## src/rtl/gcm_pkg.sv

```systemverilog
// Shared GCM types and the single-bit GF(2^128) multiply step used by the
// serial GHASH engines on both the transmit and receive sides.
package gcm_pkg;

  // Index 0 is the x^0 coefficient, i.e. the MSB of the byte string.
  typedef logic [0:127] blk_t;

  // Reduction constant: 8'hE1 followed by 120 zeros.
  localparam blk_t GF128_R = {8'he1, 120'd0};

  typedef enum logic [2:0] {
    ST_IDLE,
    ST_ACCEPT,
    ST_MUL,
    ST_LENMUL,
    ST_FINAL,
    ST_DONE
  } state_t;

  // Running accumulator and shifted multiplicand of the serial multiply.
  typedef struct packed {
    blk_t z;
    blk_t v;
  } gf_zv_t;

  // One multiplier bit: conditionally accumulate V, then V *= x mod P.
  function automatic gf_zv_t gf128_step(input blk_t z, input blk_t v, input logic xbit);
    gf_zv_t r;
    r.z = xbit ? (z ^ v) : z;
    r.v = v[127] ? ({1'b0, v[0:126]} ^ GF128_R) : {1'b0, v[0:126]};
    return r;
  endfunction

endpackage

```

## src/rtl/gf128_mul_serial.sv

```systemverilog
// Digit-serial GF(2^128) multiplier, z = x * y. A go pulse while idle loads
// the operands; the product appears on z during the cycle done is high,
// which is the last of 128/DIGIT busy cycles.
module gf128_mul_serial
  import gcm_pkg::*;
#(
  parameter int DIGIT = 8
) (
  input  logic clk,
  input  logic rst_n,
  input  logic go,
  input  blk_t x,
  input  blk_t y,
  output logic busy,
  output logic done,
  output blk_t z
);

  localparam int MUL_CYC = 128 / DIGIT;
  localparam int CNT_W   = (MUL_CYC > 1) ? $clog2(MUL_CYC) : 1;

  blk_t             x_q;
  blk_t             z_q;
  blk_t             v_q;
  logic [CNT_W-1:0] cnt_q;
  logic             busy_q;
  logic             last;
  gf_zv_t           acc;

  // Apply DIGIT multiply steps to the current accumulator in one cycle.
  // NOTE: every always_comb output gets a value before any branch or loop, so no latch can be inferred.
  always_comb begin
    acc.z = z_q;
    acc.v = v_q;
    for (int i = 0; i < DIGIT; i++) begin
      acc = gf128_step(acc.z, acc.v, x_q[i]);
    end
  end

  assign last = (cnt_q == CNT_W'(MUL_CYC - 1));

  // Operand load on go, then one digit per cycle; x shifts toward index 0.
  // NOTE: sequential state uses non-blocking assignments only, so every flop samples pre-edge values.
  // NOTE: the wide datapath registers are plain flops, not RAM, so they are cleared with the rest of the state.
  always_ff @(posedge clk or negedge rst_n) begin
    if (!rst_n) begin
      busy_q <= 1'b0;
      cnt_q  <= '0;
      x_q    <= '0;
      z_q    <= '0;
      v_q    <= '0;
    end else if (go && !busy_q) begin
      busy_q <= 1'b1;
      cnt_q  <= '0;
      x_q    <= x;
      z_q    <= '0;
      v_q    <= y;
    end else if (busy_q) begin
      z_q   <= acc.z;
      v_q   <= acc.v;
      x_q   <= x_q << DIGIT;
      cnt_q <= cnt_q + 1'b1;
      if (last) begin
        busy_q <= 1'b0;
      end
    end
  end

  assign busy = busy_q;
  assign done = busy_q && last;
  assign z    = acc.z;

endmodule

```

## src/rtl/ghash_tag_verify.sv

```systemverilog
// Receive-side GCM authenticator: folds AAD/ciphertext blocks into GHASH,
// folds in the length block, masks with E_K(J0) and compares the leading
// TAG_W bits against the received tag.
module ghash_tag_verify
  import gcm_pkg::*;
#(
  parameter int DIGIT = 8,
  parameter int TAG_W = 128
) (
  input  logic        clk,
  input  logic        rst_n,
  input  logic        start,
  input  blk_t        h_key,
  input  blk_t        ekj0,
  input  logic [0:63] len_aad,
  input  logic [0:63] len_ct,
  input  logic        s_valid,
  output logic        s_ready,
  input  blk_t        s_data,
  input  logic        s_last,
  input  blk_t        rx_tag,
  output logic        busy,
  output logic        done,
  output logic        tag_ok,
  output blk_t        tag_calc
);

  state_t      state_q;
  state_t      state_d;
  blk_t        h_q;
  blk_t        ekj0_q;
  blk_t        y_q;
  logic [0:63] len_aad_q;
  logic [0:63] len_ct_q;
  logic        last_q;

  logic        mul_go;
  logic        mul_busy;
  logic        mul_done;
  blk_t        mul_x;
  blk_t        mul_z;

  logic        zero_len;
  blk_t        len_blk;
  blk_t        tag_nxt;

  assign zero_len = (len_aad_q == '0) && (len_ct_q == '0);
  assign len_blk  = {len_aad_q, len_ct_q};
  assign tag_nxt  = y_q ^ ekj0_q;

  gf128_mul_serial #(.DIGIT(DIGIT)) u_mul (
    .clk  (clk),
    .rst_n(rst_n),
    .go   (mul_go),
    .x    (mul_x),
    .y    (h_q),
    .busy (mul_busy),
    .done (mul_done),
    .z    (mul_z)
  );

  // Next state, block handshake and multiplier launch.
  always_comb begin
    state_d = state_q;
    s_ready = 1'b0;
    mul_go  = 1'b0;
    mul_x   = y_q ^ len_blk;
    case (state_q)
      ST_IDLE, ST_DONE: begin
        if (start) state_d = ST_ACCEPT;
      end
      ST_ACCEPT: begin
        if (zero_len) begin
          // Empty message: go straight to the length block.
          mul_go  = 1'b1;
          state_d = ST_LENMUL;
        end else begin
          s_ready = 1'b1;
          if (s_valid) begin
            mul_go  = 1'b1;
            mul_x   = y_q ^ s_data;
            state_d = ST_MUL;
          end
        end
      end
      ST_MUL: begin
        if (mul_done) state_d = last_q ? ST_LENMUL : ST_ACCEPT;
      end
      ST_LENMUL: begin
        // Coming from MUL the multiplier is idle here and Y holds the final
        // data hash; on the empty-message path it was already launched.
        mul_go = !mul_busy;
        if (mul_done) state_d = ST_FINAL;
      end
      ST_FINAL: state_d = ST_DONE;
      default:  state_d = ST_IDLE;
    endcase
  end

  // State register.
  always_ff @(posedge clk or negedge rst_n) begin
    if (!rst_n) state_q <= ST_IDLE;
    else        state_q <= state_d;
  end

  // Operand latching, GHASH accumulator and result registers.
  always_ff @(posedge clk or negedge rst_n) begin
    if (!rst_n) begin
      h_q       <= '0;
      ekj0_q    <= '0;
      len_aad_q <= '0;
      len_ct_q  <= '0;
      y_q       <= '0;
      last_q    <= 1'b0;
      done      <= 1'b0;
      tag_ok    <= 1'b0;
      tag_calc  <= '0;
    end else begin
      done <= (state_q == ST_FINAL);
      case (state_q)
        ST_IDLE, ST_DONE: begin
          if (start) begin
            h_q       <= h_key;
            ekj0_q    <= ekj0;
            len_aad_q <= len_aad;
            len_ct_q  <= len_ct;
            y_q       <= '0;
            tag_ok    <= 1'b0;
          end
        end
        ST_ACCEPT: begin
          if (s_ready && s_valid) last_q <= s_last;
        end
        ST_MUL, ST_LENMUL: begin
          if (mul_done) y_q <= mul_z;
        end
        ST_FINAL: begin
          tag_calc <= tag_nxt;
          tag_ok   <= (tag_nxt[0:TAG_W-1] == rx_tag[0:TAG_W-1]);
        end
        default: ;
      endcase
    end
  end

  assign busy = (state_q != ST_IDLE) && (state_q != ST_DONE);

endmodule

```

## config.mk

```make
export PLATFORM = asap7
export DESIGN_NAME = ghash_tag_verify
export DESIGN_NICKNAME = d
export VERILOG_FILES = /design/src/rtl/gcm_pkg.sv /design/src/rtl/gf128_mul_serial.sv /design/src/rtl/ghash_tag_verify.sv
export SDC_FILE = /design/constraint.sdc
export NUM_CORES = 2
export LEC_CHECK = 0
export ABC_AREA = 1
export BUFFER_PORTS_ARGS = -buffer_cell BUFx4_ASAP7_75t_R
export CAP_MARGIN = 20
export CORE_AREA = 1 1 40.7 50.8
export CORNER = TC
export CTS_CLUSTER_SIZE = 28
export DETAILED_ROUTE_END_ITERATION = 8
export DIE_AREA = 0 0 41.7 51.8
export PLACE_DENSITY_LB_ADDON = 0.05
export SYNTH_ARGS = -nofsm -noshare
export SYNTH_HDL_FRONTEND = slang
export SYNTH_HIERARCHICAL = 1
export SYNTH_MINIMUM_KEEP_SIZE = 0
export SYNTH_SLANG_ARGS = --single-unit
```

## constraint.sdc

```tcl
# times in ps, capacitances in fF
create_clock -name clk -period 510 [get_ports clk]
set_clock_uncertainty 5 [all_clocks]
set_input_delay 127.5 -clock clk [delete_from_list [all_inputs] [get_ports clk]]
set_output_delay 127.5 -clock clk [all_outputs]
set_load 1 [all_outputs]
```

==> impl_metrics.tcl <==
set metrics [dict create \
    synthCells 7573 \
    multi_input_area_um2 595 \
    ys_warn_count 33 \
    path_class "reg2reg" \
    netlist.area_leader.share 0.364 \
    dieArea_um2 2160 \
    ys.flop_type "DFFASRHQNx1" \
    cts_sinks 1035 \
    path_clk_slew_ps 17 \
    wl_per_cell_um 3.04 \
    leakagePower_nw 838 \
    yosysMostFrequentCell "NOR2x1" \
    crit_top_cell "NOR2x1" \
    dieWidth_um 41.7 \
    status "complete, but fails checks" \
    fin_crit_ps 519 \
    grt.overflow.total 0 \
    layout-drive-gt1-share 0.298 \
    hpwl_um 21700 \
    grt_pass1_wl_um 40500 \
    final_cells 9425 \
    place_ws_ps 58.3 \
    grt_max_degree 192 \
    tritoncts "built" \
    power_switching_mw 7.65 \
    cts_buffers 56 \
    rsz0062_at_grt "no" \
    insertion_delay_ps 101 \
    p_per_area_nw_per_um2 15300 \
    hold_buffers 0 \
    clk_path_buf_depth 3 \
    final_antenna_net_count 0 \
    crit_slowest_cell "DFFASRHQNx1" \
    final_area_um2 1210 \
    switching_share 0.413 \
    vias_per_cell 7.61 \
    crit-reg2reg-launch "len_ct_q[51]" \
    worstPathMaxFanout 65 \
    place_inst 9283 \
    critPathRequiredTime_ps 589 \
    rows 184 \
    setup_slack_ps -9.24 \
    internal_power_mw 10.9 \
    grt_pass1_vias 61900 \
    drv_cap 0 \
    n_antenna_cell 0 \
    slowest_delay_ps 71 \
    fin_setup_tns_ps -207 \
    async_reset_ff_frac 1.00 \
    htreeDepth 2 \
    pwr-share-seq 0.279 \
    worst_slew_pin_slew_ps 383 \
    register_area_um2 392 \
    finalWirelength_um 28600 \
    cp_num_buf_inv 3 \
    fmax_mhz 1930 \
    ys_ff_latch 1035 \
    critPathLaunchType "flip-flop" \
    violations "max-slew violations, negative setup slack" \
    area_delta_synth_final_pct 12.3 \
    finalHoldViolCount 0 \
    ys_top_cells_by_count "NOR2x1 (1515), XOR2x2 (1278), DFFASRHQNx1 (1035), AO21x1 (858), INVx1 (692)" \
    cts_root_buf "BUFx16f" \
    synth_largest_area_cell "DFFASRHQNx1" \
    end_kind "flip-flop" \
    slew_headroom -0.197 \
    ir_drop_v 0.00641 \
    power_mw 18.5 \
    start_util 0.547 \
    regToRegEndpoint "u_mul/x_q[77]" \
    n_fill_cell 10600 \
    comb_power_share 0.606 \
    reg2reg_depth 13 \
    vias 71700 \
    pwr-share-clk 0.114 \
    critPathTopFamily "simple AND/OR/NAND/NOR gates" \
    port_buffers 776 \
    die_h_um 51.8 \
    post-route-period-util 1.02 \
    drt_iter0_drc 1612 \
    worstPathArrival_ps 598 \
    top_level_ports 777 \
    drv_slew 40 \
    ys_seq_area_frac 0.364 \
    syn_avg_cell_area_um2 0.142 \
    ys_types 37 \
    min_path_type "in2async" \
    first_pass_iters 7 \
    fin_nets 9566 \
    setup_viol 36 \
    place_area_um2 1170 \
    drc_errors 0 \
    crit_chain "AND4x1 > NAND2x1 > NOR2x1 > NAND2x2 > NOR2x2 > BUFx3 > AOI21x1 > OAI21x1 > NOR2x1 > BUFx10 > BUFx24 > AO22x1 > AO21x1" \
    core_region_area_um2 1970 \
    gp_congestion 0.620 \
    r2r_slack_ps -9 \
    grt_usage 0.154 \
    synth_area_um2 1080 \
    synthTopCellsByArea "DFFASRHQNx1 (36%), XOR2x2 (19%), NOR2x1 (12%)" \
]
[power by group through the flow]
stage          sequential (mW)  clock [mW]  combinational, mW
3_5_place_dp              5.24           0               11.1
6_report                  5.18        2.12               11.2
3_3_place_gp              5.22           0               11.0
2_1_floorplan             4.49           0               10.7
5_1_grt                   5.24        2.19               11.7
4_1_cts                   5.16        2.12               11.2
[layout by cell type, fill, tap and decap left out, types with 18 or more instances in the layout]
cell type    synthesis  layout
AND4x1              29      29
BUFx6f              12      41
TIEHIx1              2    1035
BUFx4                0     775
NOR2x1            1515    1514
XOR2x1             150     150
OAI21x1            292     292
AO22x2             120     126
OAI22x1             40      40
NAND2x1            216     214
AO21x1             858     858
BUFx10               1      18
BUFx3               78      97
AND2x2             104     104
BUFx24               0      59
AO22x1             191     185
XNOR2x2             68      68
AOI21x1             29      29
NOR2x2              17      18
AND3x1             151     151
AO221x1             36      36
INVx1              692     687
DFFASRHQNx1       1035    1035
XOR2x2            1278    1278
[state kept, by name (all words and copies together), names as in the netlist, 3 cells and up]
name         flops
state_q          3
u_mul/v_q      128
u_mul/cnt_q      4
y_q            128
u_mul/z_q      128
len_aad_q       64
u_mul/x_q      128
tag_calc       128
len_ct_q        64
h_q            128
ekj0_q         128
[layer usage]
metal	wire length (µm)	global-route usage	up-vias	part of all wire
M7	0	0	-	0
M3	13700	0.307	4900	0.48
M5	786	0.0250	2	0.027
M4	3450	0.0492	474	0.12
M6	0	0	0	0
M1	-	-	25100	-
M2	10700	0.376	41200	0.37
[stage by stage]
stage / util / hold slack, ps
4_1_cts: 0.613 / 10.8
3_5_place_dp: 0.596 / 57.3
2_1_floorplan: - / 54.3
6_report: 0.614 / 19.2
5_1_grt: 0.614 / 14.4
3_3_place_gp: 0.596 / 56.2
[worst max-delay path by stage]
stage	from	endpoint	slack, ps	cells past startpoint
after floorplan	u_mul/busy	u_mul/v_q[101]	102	11
after CTS	len_ct_q[62]	s_ready	4	10
after global routing	len_ct_q[62]	s_ready	0.9	10
after detailed placement	len_ct_q[63]	u_mul/x_q[79]	58	12
after global placement	len_aad_q[36]	u_mul/x_q[81]	64	11
final	len_ct_q[51]	u_mul/x_q[77]	-9	13
[cell type report]
cell class | instances | area share
multi-input cells | 5153 | 0.493
flip-flops and latches | 1035 | 0.325
repair buffers | 938 | 0.0834
tie cells | 1035 | 0.0374
inverters | 702 | 0.0257
clock buffers | 74 | 0.0221
well taps | 461 | 0.0111
clock inverters | 27 | 0.00316
[logic make-up after synthesis]
logic type | count (synthesis) | share of synthesized area
and+or+nand+nor | 2058 | 0.170
other | 2 | 0.0000812
xor gates and xnor gates | 1496 | 0.225
AOI/OAI and AO/OA | 1599 | 0.158
DFF | 1035 | 0.364
buffers and inverters | 1383 | 0.0827
[timing repair]
item                                    4_1_cts  5_1_grt
pin swaps                                     4        4
endpoints found under the setup margin        1       56
gates resized for setup                       3        6
cloned                                        0        2
setup buffers                                35        0
Note: power is estimated with default switching activity, not from simulation.
